**src/rtl/ram_port_arbiter.sv**
```systemverilog
// ram_port_arbiter: shares one synchronous single-port RAM between two requesters with a
// burst-limited fairness rule. Define RAM_ARB_LOCK_EN to let a locked grant keep ownership.
module ram_port_arbiter #(
  parameter int ADDR_W    = 8,
  parameter int DATA_W    = 8,
  parameter int MAX_BURST = 4,
  parameter int CNT_W     = 16
) (
  input  logic              clk,
  input  logic              reset,
  input  logic              req0,
  input  logic              req1,
  input  logic              we0,
  input  logic              we1,
  input  logic [ADDR_W-1:0] addr0,
  input  logic [ADDR_W-1:0] addr1,
  input  logic [DATA_W-1:0] wdata0,
  input  logic [DATA_W-1:0] wdata1,
  input  logic              lock0,
  input  logic              lock1,
  output logic              gnt0,
  output logic              gnt1,
  output logic              rvalid0,
  output logic              rvalid1,
  output logic [DATA_W-1:0] rdata,
  output logic              ram_write,
  output logic [ADDR_W-1:0] ram_addr,
  output logic [DATA_W-1:0] ram_data_write,
  input  logic [DATA_W-1:0] ram_data_read,
  output logic [CNT_W-1:0]  conflict_cnt
);

  localparam int                 BURST_W   = $clog2(MAX_BURST + 1);
  localparam logic [BURST_W-1:0] BURST_LIM = BURST_W'(MAX_BURST);
  localparam logic [CNT_W-1:0]   CNT_MAX   = {CNT_W{1'b1}};

  logic               last_q, last_d;
  logic [BURST_W-1:0] burst_q, burst_d;
  logic               rvalid0_q, rvalid0_d;
  logic               rvalid1_q, rvalid1_d;
  logic [CNT_W-1:0]   conflict_cnt_q, conflict_cnt_d;
  logic               win_valid_s, win_s, fair_win_s;

`ifdef RAM_ARB_LOCK_EN
  logic lock_act_q, lock_act_d;
  logic lock_port_q, lock_port_d;
`else
  logic lock_unused_s;
  assign lock_unused_s = lock0 ^ lock1;
`endif

  // Winner selection; an access presented during reset is never issued.
  always_comb begin
    win_valid_s = 1'b0;
    win_s       = 1'b0;
    fair_win_s  = (burst_q < BURST_LIM) ? last_q : ~last_q;
    case ({req1, req0})
      2'b01: begin
        win_valid_s = 1'b1;
        win_s       = 1'b0;
      end
      2'b10: begin
        win_valid_s = 1'b1;
        win_s       = 1'b1;
      end
      2'b11: begin
        win_valid_s = 1'b1;
`ifdef RAM_ARB_LOCK_EN
        win_s       = lock_act_q ? lock_port_q : fair_win_s;
`else
        win_s       = fair_win_s;
`endif
      end
      default: begin
        win_valid_s = 1'b0;
        win_s       = 1'b0;
      end
    endcase
    if (reset) begin
      win_valid_s = 1'b0;
    end else begin
      win_valid_s = win_valid_s;
    end
  end

  // RAM mux and port outputs; win_s is 0 when idle so the RAM sees port 0's address.
  always_comb begin
    gnt0           = win_valid_s & ~win_s;
    gnt1           = win_valid_s & win_s;
    ram_write      = win_valid_s & (win_s ? we1 : we0);
    ram_addr       = win_s ? addr1 : addr0;
    ram_data_write = win_s ? wdata1 : wdata0;
    rvalid0        = rvalid0_q;
    rvalid1        = rvalid1_q;
    rdata          = ram_data_read;
    conflict_cnt   = conflict_cnt_q;
  end

  // Next-state: burst history, read-response pipeline and saturating conflict count.
  always_comb begin
    last_d         = last_q;
    burst_d        = {BURST_W{1'b0}};
    rvalid0_d      = gnt0 & ~we0;
    rvalid1_d      = gnt1 & ~we1;
    conflict_cnt_d = conflict_cnt_q;
    if (win_valid_s) begin
      last_d = win_s;
      if (win_s == last_q) begin
        burst_d = (burst_q == BURST_LIM) ? BURST_LIM : burst_q + BURST_W'(1);
      end else begin
        burst_d = BURST_W'(1);
      end
    end else begin
      last_d  = last_q;
      burst_d = {BURST_W{1'b0}};
    end
    if (req0 && req1 && (conflict_cnt_q != CNT_MAX)) begin
      conflict_cnt_d = conflict_cnt_q + CNT_W'(1);
    end else begin
      conflict_cnt_d = conflict_cnt_q;
    end
  end

`ifdef RAM_ARB_LOCK_EN
  // Ownership is held only while the owner keeps winning with lock set.
  always_comb begin
    lock_act_d  = win_valid_s & (win_s ? lock1 : lock0);
    lock_port_d = win_s;
  end

  // Lock state register.
  always_ff @(posedge clk) begin
    if (reset) begin
      lock_act_q  <= 1'b0;
      lock_port_q <= 1'b0;
    end else begin
      lock_act_q  <= lock_act_d;
      lock_port_q <= lock_port_d;
    end
  end
`endif

  // Arbiter state registers.
  always_ff @(posedge clk) begin
    if (reset) begin
      last_q         <= 1'b0;
      burst_q        <= {BURST_W{1'b0}};
      rvalid0_q      <= 1'b0;
      rvalid1_q      <= 1'b0;
      conflict_cnt_q <= {CNT_W{1'b0}};
    end else begin
      last_q         <= last_d;
      burst_q        <= burst_d;
      rvalid0_q      <= rvalid0_d;
      rvalid1_q      <= rvalid1_d;
      conflict_cnt_q <= conflict_cnt_d;
    end
  end

endmodule

```
**config.mk**
```make
export PLATFORM = asap7
export DESIGN_NAME = ram_port_arbiter
export DESIGN_NICKNAME = d
export VERILOG_FILES = /design/src/rtl/ram_port_arbiter.sv
export SDC_FILE = /design/constraint.sdc
export NUM_CORES = 1
export LEC_CHECK = 0
export ABC_AREA = 1
export BUFFER_PORTS_ARGS = -buffer_cell BUFx3_ASAP7_75t_R
export CORE_AREA = 1 1 9.8 10
export CORNER = WC
export DETAILED_ROUTE_END_ITERATION = 10
export DIE_AREA = 0 0 10.8 11
export SYNTH_ARGS = -nofsm -noshare
export SYNTH_HDL_FRONTEND = slang
export SYNTH_SLANG_ARGS = --single-unit
export TNS_END_PERCENT = 50
```
**constraint.sdc**
```tcl
# times in ps, capacitances in fF
create_clock -name clk -period 520 [get_ports clk]
set_input_delay 104 -clock clk [delete_from_list [all_inputs] [get_ports clk]]
set_output_delay 104 -clock clk [all_outputs]
set_load 0.5 [all_outputs]
```
==> reports/results.ini, run 1 <==
[placed_design]
pre_cts_ws_ps = 32.5
portBuffers = 74
placed_cells = 330
place_congestion = 0.568
dp_hpwl_um = 412

[drt]
wl_m2_um = 178
drt-total-wl_um = 483
num_vias = 1781
drc = 0
drt_first_pass_iters = 2
viasPerCell = 5.22
routed-wl-m3_um = 193
wl_per_cell_um = 1.42
ant_nets = 0
drtIter0Drc = 30
m4_length_um = 95

[synth]
yosysWarnings = 1
ys_top_cells_by_count = INVx1 (29), AND2x2 (26), AO21x1 (22), DFFHQNx1 (22), NOR2x1 (16)
postSynthCellCount = 198
synth_top_area_share = 0.285
syn_area_per_cell_um2 = 0.114
yosysSeqAreaShare = 0.285
synthFlopType = DFFHQNx1
yosys_register_bits = 22
netlist_area_um2 = 22.5
yosysTopAreaCell = DFFHQNx1
synth_cell_types = 25
synth.area.top_cells = DFFHQNx1 (29%), AND2x2 (10%), AO21x1 (8.6%)
synth.most_common_cell = INVx1
async_flop_share = 0
synth_nets = 246

[min_path]
hp-class = in2reg
hp-start = we0
min_path_cells = 3
hold_path_end = rvalid0

[cts]
insertion_delay_ps = 75
htreeDepth = 1
clockBufferDepth = 2
root_buffer = BUFx2
clk_pin_slew_ps = 67
cts_tree = done
cts_buffers = 3
cts_sinks = 22

[critical_path]
reg2reg_depth = 8
max_stage_delay_ps = 99
regToRegStartpoint = conflict_cnt[0]
end_kind = output port
criticalPathCategory = reg2out
worst_ep_required_time_ps = 416
critPathTopFamily = compound AO/OA/AOI/OAI gates
reg2reg_slack_ps = 68
crit_chain = INVx2 > AO21x1 > OAI21x1 > BUFx6f > NOR2x2 > AO22x1 > BUFx3
start_kind = flip-flop
cp_max_fo = 8
reg2reg_to = conflict_cnt[7]
cp.arrival_ps = 408
critPathBufInv = 3
worst_path_max_delay_cell = DFFHQNx1

[floorplanning]
core.rowCount = 33
start_util = 0.288
die_w_um = 10.8
ios = 93
die-area_um2 = 119
core_area_um2 = 77.9
fp.dieH_um = 11

[timing]
timing.final.crit_share = 0.985
finalWorstSetupSlack_ps = 7.75
tightestPinTransition_ps = 135
hold_violations = 0
finalSetupTns_ps = 0
period_needed_ps = 512
fin_skew_ps = 8.63
setup_viol = 0
hold_ws_ps = 44.7
drv_slew = 0
slew_headroom = 0.579
max_freq_mhz = 1950
rsz0062_at_grt = yes

[outcome]
status = complete, no violations

[final_layout]
final_nets = 324
fin_cells = 341
area_growth_pct = 38.8
diodes = 0
post-route-util = 0.400
drive_gt1_frac = 0.513

[power]
pwr-share-seq = 0.480
p_sw_mw = 0.0236
swShare = 0.276
combPwrFrac = 0.303
powerDensity_nw_per_um2 = 2740
max-vdd-ir-drop_v = 0.000767
p_int_mw = 0.0615
total_leakage_power_nw = 422
p_clk_frac = 0.217

[global_routing]
track_usage = 0.0517
grt_pass1_wl_um = 804
grt_pass1_vias = 1832
gr-total-overflow = 0
grt_max_degree = 17

[flow_run]
max-cap-violations = 0

[metal layers]
layer  share of wire  vias to the layer above  track usage
M5             0.031                        6       0.0140
M6                 0                        0      0.00169
M4              0.20                       26       0.0529
M2              0.37                      875        0.103
M3              0.40                      106       0.0872
M7                 0                        -            0
M1                 -                      768            -
[worst max path at each step]
stage | slack [ps] | startpoint | cells past startpoint | endpoint
5_1_grt | -18 | last_q | 7 | ram_addr[6]
4_1_cts | 2 | last_q | 7 | ram_write
6_report | 8 | last_q | 7 | ram_write
3_5_place_dp | 33 | req0 | 7 | ram_addr[4]
2_1_floorplan | 118 | req0 | 6 | ram_addr[4]
3_3_place_gp | 32 | req0 | 7 | ram_addr[4]
[registers in the layout, summed over array words and instances, names as in the netlist]
signal        cells
burst_q           3
conflict_cnt     16
last_q            1
rvalid0           1
rvalid1           1
[power by group through the flow]
stage	clock, mW	sequential, mW	combinational, mW
6_report	0.0186	0.0411	0.0259
5_1_grt	0.0202	0.0412	0.0273
4_1_cts	0.0189	0.0411	0.0257
3_5_place_dp	0	0.0428	0.0246
3_3_place_gp	0	0.0428	0.0246
2_1_floorplan	0	0.0427	0.0141
[through the flow]
step	instance area [um2]	total power, mW
after floorplan	22.5	0.0568
after global placement	30.2	0.0673
after detailed placement	30.2	0.0674
after CTS	31.0	0.0857
after global routing	31.2	0.0887
final	31.2	0.0855
[final cells by class]
cell class / instances / area [um2]
inverter: 31 / 1.41
clock inverter: 1 / 0.0729
tap: 66 / 1.92
multi-input combinational: 131 / 13.5
fill: 406 / 46.7
sequential: 22 / 6.42
timing repair buffer: 87 / 7.68
clock buffer: 3 / 0.219
[layout by cell type (no fill, tap or decap), types with 2 or more instances in the layout]
| cell type | instances |
|---|---|
| AND2x2 | 25 |
| AND4x2 | 2 |
| NOR2x2 | 10 |
| NAND3x1 | 2 |
| AND3x1 | 4 |
| INVx2 | 4 |
| BUFx6f | 3 |
| INVx1 | 27 |
| XOR2x2 | 3 |
| DFFHQNx1 | 22 |
| NAND2x1 | 14 |
| BUFx2 | 10 |
| OA21x2 | 3 |
| NOR2x1 | 15 |
| BUFx3 | 77 |
| AOI21x1 | 15 |
| AO21x1 | 22 |
| OAI21x1 | 9 |
[timing repair]
action | 4_1_cts | 5_1_grt
cloned | 1 | 0
setup buffers | 4 | 2
pin swaps | 1 | 0
hold buffers | 0 | 0
setup endpoints to repair | 17 | 17
resized for setup | 5 | 2
[worst register-to-register path, stage delays in order, from the launching register on]
cell	delay, ps
DFFHQNx1	110
NOR2x2	43
NAND2x2	43
NOR2x2	28
AOI21x1	69
BUFx3	61
BUFx6f	36
AOI21x1	23
NOR2x2	18
[cells by family (layout without fill, tap and decap cells)]
kind of cell              after synthesis  count (layout)  share of synthesized area
AOI/OAI and AO/OA                      51              51                      0.237
and+or+nand+nor                        77              77                      0.335
buffers and inverters                  45             122                      0.121
DFF                                    22              22                      0.285
xor gates and xnor gates                3               3                     0.0214
Note: power is estimated with default switching activity, not from simulation.
==> run 2: changes to the inputs <==
Settings changed: CELL_PAD_IN_SITES_DETAIL_PLACEMENT set to 0, CELL_PAD_IN_SITES_GLOBAL_PLACEMENT set to 1, PLACE_DENSITY_LB_ADDON set to 0.1.
==> run 2 against run 1 <==
Compared with the run above:
- wire length up 4.3%
- worst setup slack better by 6.6 ps
- flip-flop and latch count unchanged
- sequential power about the same
- fmax up 1.3%
- clock skew down 2.2 ps
- register-to-register slack better by 4 ps
- final cell count down 1.8%
- sequential share of layout area up 0.45 points
- critical path type unchanged
- largest power group unchanged
==> reports/results.ini, run 2 (synthesis results as in run 1) <==
[outcome]
status = complete, no violations  ; unchanged

[global_routing]
grt_pass1_wl_um = 828  ; was 804 um
track_usage = 0.0545  ; was 0.0517
grt_max_degree = 17  ; unchanged
grt_pass1_vias = 1785  ; was 1832
gr-total-overflow = 0  ; unchanged

[drt]
viasPerCell = 5.16  ; was 5.22
wl_per_cell_um = 1.50  ; was 1.42 um
drt-total-wl_um = 504  ; was 483 um
wl_m2_um = 189  ; was 178 um
m4_length_um = 85  ; was 95 um
num_vias = 1728  ; was 1781
routed-wl-m3_um = 213  ; was 193 um
ant_nets = 0  ; unchanged
drtIter0Drc = 17  ; was 30
drc = 0  ; unchanged
drt_first_pass_iters = 3  ; was 2

[power]
powerDensity_nw_per_um2 = 2800  ; was 2740 nW/um2
p_clk_frac = 0.231  ; was 0.217
max-vdd-ir-drop_v = 0.000718  ; was 0.000767 V
p_sw_mw = 0.0225  ; was 0.0236 mW
p_int_mw = 0.0626  ; was 0.0615 mW
combPwrFrac = 0.289  ; was 0.303
pwr-share-seq = 0.480  ; about the same
swShare = 0.263  ; was 0.276
total_leakage_power_nw = 405  ; was 422 nW

[timing]
finalSetupTns_ps = 0  ; unchanged
tightestPinTransition_ps = 84.9  ; was 135 ps
period_needed_ps = 506  ; was 512 ps
setup_viol = 0  ; unchanged
fin_skew_ps = 6.44  ; was 8.63 ps
drv_slew = 0  ; unchanged
hold_violations = 0  ; unchanged
rsz0062_at_grt = yes  ; unchanged
slew_headroom = 0.735  ; was 0.579
finalWorstSetupSlack_ps = 14.4  ; was 7.75 ps
timing.final.crit_share = 0.972  ; was 0.985
max_freq_mhz = 1980  ; was 1950 MHz

[critical_path]
regToRegStartpoint = conflict_cnt[0]  ; unchanged
cp.arrival_ps = 402  ; was 408 ps
reg2reg_depth = 8  ; unchanged
worst_ep_required_time_ps = 416  ; about the same
criticalPathCategory = reg2out  ; unchanged
reg2reg_slack_ps = 72  ; was 68 ps
reg2reg_to = conflict_cnt[12]  ; was conflict_cnt[7]
start_kind = flip-flop  ; unchanged
cp_max_fo = 12  ; was 8
end_kind = output port  ; unchanged

[placed_design]
portBuffers = 74  ; unchanged
place_congestion = 0.569  ; was 0.568
placed_cells = 329  ; was 330
pre_cts_ws_ps = 49.7  ; was 32.5 ps
dp_hpwl_um = 430  ; was 412 um

[final_layout]
layout.cells.most_common = BUFx3  ; unchanged
drive_gt1_frac = 0.498  ; was 0.513
largest_register_ffs = 16  ; unchanged
final_cell_mix = BUFx3 (76), INVx1 (27), AND2x2 (26), AO21x1 (22), DFFHQNx1 (22)  ; was BUFx3 (77), INVx1 (27), AND2x2 (25), AO21x1 (22), DFFHQNx1 (22)
area_growth_pct = 35.8  ; was 38.8%
fin_cells = 335  ; was 341
final_nets = 318  ; was 324
fill_cells = 433  ; was 406
diodes = 0  ; unchanged

[floorplanning]
die_w_um = 10.8  ; unchanged
ios = 93  ; unchanged
core.rowCount = 33  ; unchanged
die-area_um2 = 119  ; unchanged
core_area_um2 = 77.9  ; unchanged
fp.dieH_um = 11  ; unchanged
start_util = 0.288  ; unchanged

[flow_run]
max-cap-violations = 0  ; unchanged

[cts]
htreeDepth = 1  ; unchanged
cts_buffers = 3  ; unchanged
cts_sinks = 22  ; unchanged
insertion_delay_ps = 72  ; was 75 ps
clockBufferDepth = 2  ; unchanged
cts_tree = done  ; unchanged
clk_pin_slew_ps = 61  ; was 67 ps
root_buffer = BUFx2  ; unchanged

[min_path]
hold_path_end = rvalid0  ; unchanged
min_path_cells = 3  ; unchanged
hp-class = in2reg  ; unchanged
hp-start = we0  ; unchanged

[run 2: worst max-delay path by stage]
| stage | startpoint | endpoint | slack, ps | depth (start not counted) |
|---|---|---|---|---|
| final | last_q | ram_write | 14 | 7 |
| after global routing | last_q | ram_write | -9 | 7 |
| after CTS | last_q | ram_data_write[4] | -11 | 6 |
| after detailed placement | req0 | ram_write | 50 | 8 |
| after global placement | req0 | ram_write | 50 | 8 |
| after floorplan | req0 | ram_addr[4] | 118 | 6 |
[run 2: critical path: stages (launching register included)]
cell and delay (ps):
DFFHQNx1 98, INVx2 23, AO21x1 37, OAI21x1 33
BUFx6f 42, AND2x2 38, AO22x1 33, BUFx3 25
[run 2: power groups by stage]
stage / sequential, mW / combinational, mW / clock (mW)
final: 0.0411 / 0.0247 / 0.0198
after global routing: 0.0412 / 0.0260 / 0.0216
after CTS: 0.0411 / 0.0246 / 0.0206
after detailed placement: 0.0428 / 0.0244 / 0
after global placement: 0.0428 / 0.0245 / 0
after floorplan: 0.0427 / 0.0141 / 0
[run 2: repair_timing]
item / CTS / global route
setup endpoints to repair: 17 / 17
hold buffers: 0 / 0
gates resized for setup: 1 / 5
setup buffers: 1 / 1
[run 2: through the flow]
| stage | area [um2] | total power [mW] | util | hold slack, ps |
|---|---|---|---|---|
| 5_1_grt | 30.5 | 0.0888 | 0.392 | 45.7 |
| 6_report | 30.5 | 0.0855 | 0.392 | 50.3 |
| 2_1_floorplan | 22.5 | 0.0568 | - | 76.0 |
| 3_3_place_gp | 29.9 | 0.0673 | 0.384 | 78.9 |
| 3_5_place_dp | 29.9 | 0.0672 | 0.384 | 79.1 |
| 4_1_cts | 30.4 | 0.0863 | 0.389 | 47.4 |
[run 2: cell type report]
type	instances	area, um2	area share
clock buffers	4	0.335	0.0110
repair buffers	81	7.09	0.232
flip-flops and latches	22	6.42	0.210
multi-input cells	131	13.4	0.437
inverters	31	1.41	0.0463
well taps	66	1.92	0.0630
[run 2: routing by layer]
layer	GRT usage	up-vias	part of all wire
M1	-	756	-
M2	0.108	837	0.38
M3	0.0983	103	0.42
M4	0.0466	32	0.17
M5	0.0175	0	0.032
M6	0	0	0
M7	0	-	0
==> run 3: changes to the inputs <==
Settings changed: CORE_AREA 1 1 9.8 10 to 1 1 9.3 9.5, DIE_AREA 0 0 10.8 11 to 0 0 10.3 10.5.
==> run 3 against run 2 <==
Compared with the run above:
- critical path depth unchanged
- critical path type unchanged
- sequential power about the same
- largest cell class unchanged
- non-clock buffer count increased by 3
- final cell count decreased by 0.60%
- flip-flop and latch count unchanged
==> reports/results.ini, run 3 (synthesis results as in run 1) <==
[outcome]
status = complete, no violations  ; unchanged

[global_routing]
grt_pass1_vias = 1808  ; was 1785
grt_max_degree = 17  ; unchanged
track_usage = 0.0576  ; was 0.0545
gr-total-overflow = 0  ; unchanged
grt_pass1_wl_um = 808  ; was 828 um

[timing]
period_needed_ps = 502  ; was 506 ps
tightestPinTransition_ps = 99.0  ; was 84.9 ps
slew_headroom = 0.691  ; was 0.735
max_freq_mhz = 1990  ; was 1980 MHz
fin_skew_ps = 5.82  ; was 6.44 ps
finalWorstSetupSlack_ps = 18.3  ; was 14.4 ps
setup_viol = 0  ; unchanged
drv_slew = 0  ; unchanged
timing.final.crit_share = 0.965  ; was 0.972
hold_violations = 0  ; unchanged

[critical_path]
cp.arrival_ps = 398  ; was 402 ps
regToRegStartpoint = conflict_cnt[0]  ; unchanged
crit_chain = INVx2 > AO21x1 > OAI21x1 > BUFx4f > AND2x2 > AO21x1 > BUFx3  ; was INVx2 > AO21x1 > OAI21x1 > BUFx6f > AND2x2 > AO22x1 > BUFx3
reg2reg_to = conflict_cnt[1]  ; was conflict_cnt[12]
reg2reg_depth = 7  ; was 8
max_stage_delay_ps = 96  ; was 98 ps
criticalPathCategory = reg2out  ; unchanged
worst_ep_required_time_ps = 416  ; about the same
path_common_cell = AO21x1
cp_max_fo = 13  ; was 12
start_kind = flip-flop  ; unchanged
worst_path_max_delay_cell = DFFHQNx1  ; unchanged
end_kind = output port  ; unchanged
reg2reg_slack_ps = 79  ; was 72 ps
cp-startpoint = last_q  ; unchanged

[floorplanning]
die-area_um2 = 108  ; was 119 um2
ios = 93  ; unchanged
die_w_um = 10.3  ; was 10.8 um
start_util = 0.325  ; was 0.288
core_area_um2 = 69.2  ; was 77.9 um2
fp.dieH_um = 10.5  ; was 11 um
core.rowCount = 31  ; was 33

[cts]
clockBufferDepth = 2  ; unchanged
cts_buffers = 3  ; unchanged
cts_tree = done  ; unchanged
htreeDepth = 1  ; unchanged
root_buffer = BUFx2  ; unchanged
cts_sinks = 22  ; unchanged
insertion_delay_ps = 70  ; was 72 ps
clk_pin_slew_ps = 56  ; was 61 ps

[final_layout]
area_growth_pct = 36.3  ; was 35.8%
final_nets = 321  ; was 318
layout.cells.most_common = BUFx3  ; unchanged
largest_register_ffs = 16  ; unchanged
final_cell_mix = BUFx3 (74), INVx1 (27), AND2x2 (25), AO21x1 (22), DFFHQNx1 (22)  ; was BUFx3 (76), INVx1 (27), AND2x2 (26), AO21x1 (22), DFFHQNx1 (22)
fin_cells = 333  ; was 335
diodes = 0  ; unchanged
drive_gt1_frac = 0.506  ; was 0.498

[min_path]
min_path_cells = 3  ; unchanged
hp-class = in2reg  ; unchanged
hold_path_end = rvalid0  ; unchanged
hp-start = we0  ; unchanged

[flow_run]
max-cap-violations = 0  ; unchanged

[power]
total_leakage_power_nw = 408  ; was 405 nW
swShare = 0.264  ; was 0.263
p_sw_mw = 0.0218  ; was 0.0225 mW
pwr-share-seq = 0.498  ; was 0.480
p_clk_frac = 0.196  ; was 0.231
p_int_mw = 0.0603  ; was 0.0626 mW
powerDensity_nw_per_um2 = 2690  ; was 2800 nW/um2
combPwrFrac = 0.307  ; was 0.289
max-vdd-ir-drop_v = 0.000717  ; was 0.000718 V

[drt]
drc = 0  ; unchanged
drt-total-wl_um = 482  ; was 504 um
drt_first_pass_iters = 2  ; was 3
num_vias = 1775  ; was 1728
drtIter0Drc = 14  ; was 17
ant_nets = 0  ; unchanged
viasPerCell = 5.33  ; was 5.16
wl_per_cell_um = 1.45  ; was 1.50 um

[placed_design]
portBuffers = 74  ; unchanged
pre_cts_ws_ps = 59.4  ; was 49.7 ps
placed_cells = 326  ; was 329
place_congestion = 0.564  ; was 0.569
dp_hpwl_um = 415  ; was 430 um

run 3: changes by cell type in the layout (fill, tap and decap cells not counted), sizes merged:
cell and delta:
BUF +2
run 3: what timing repair did:
item | in CTS | in global routing
resized for setup | 4 | 4
hold buffers | 0 | 0
pin swaps | 0 | 1
setup buffers | 1 | 3
endpoints found under the setup margin | 17 | 14
run 3: power groups by stage:
stage / sequential [mW] / clock, mW / combinational (mW)
after CTS: 0.0410 / 0.0170 / 0.0248
after floorplan: 0.0427 / 0 / 0.0141
after global placement: 0.0428 / 0 / 0.0244
after global routing: 0.0411 / 0.0181 / 0.0267
final: 0.0410 / 0.0161 / 0.0253
after detailed placement: 0.0428 / 0 / 0.0244
run 3: per-stage QoR:
step	power [mW]	TNS [ps]	hold WS [ps]	cell area, um2	utilization
2_1_floorplan	0.0568	0	76.0	22.5	-
3_3_place_gp	0.0672	0	79.9	29.9	0.432
3_5_place_dp	0.0672	0	80.6	29.9	0.432
4_1_cts	0.0828	0	50.3	30.3	0.438
5_1_grt	0.0860	-0.297	46.7	30.6	0.443
6_report	0.0825	0	52.5	30.6	0.443
run 3: cell type report:
cell class,count,area [um2]
fill,383,38.5
tap,62,1.81
timing repair buffer,84,7.32
multi-input combinational,131,13.5
clock buffer,3,0.219
inverter,31,1.41
sequential,22,6.42
run 3: per-layer routing:
metal  wire, um  up-vias  track usage
M7            0        -            0
M6            0        0     0.000586
M5           15        2       0.0207
M4           87       31       0.0547
M3          195      104       0.0993
M2          184      877        0.111
M1            -      761            -
run 3: how the worst max path moves through the flow:
stage | cells past startpoint | to | slack [ps]
floorplan | 6 | ram_addr[4] | 118
global placement | 8 | ram_write | 62
global route | 7 | ram_data_write[4] | -0.2
detailed placement | 8 | ram_write | 59
CTS | 7 | ram_data_write[2] | 3
finish | 7 | ram_data_write[2] | 18
run 3: critical path, delay by kind of cell, from the launching register on:
family	cells	cell delay [ps]
AND/OR/NAND/NOR	1	35
buffers and inverters	3	97
flip-flops	1	96
AO/OA/AOI/OAI	3	97
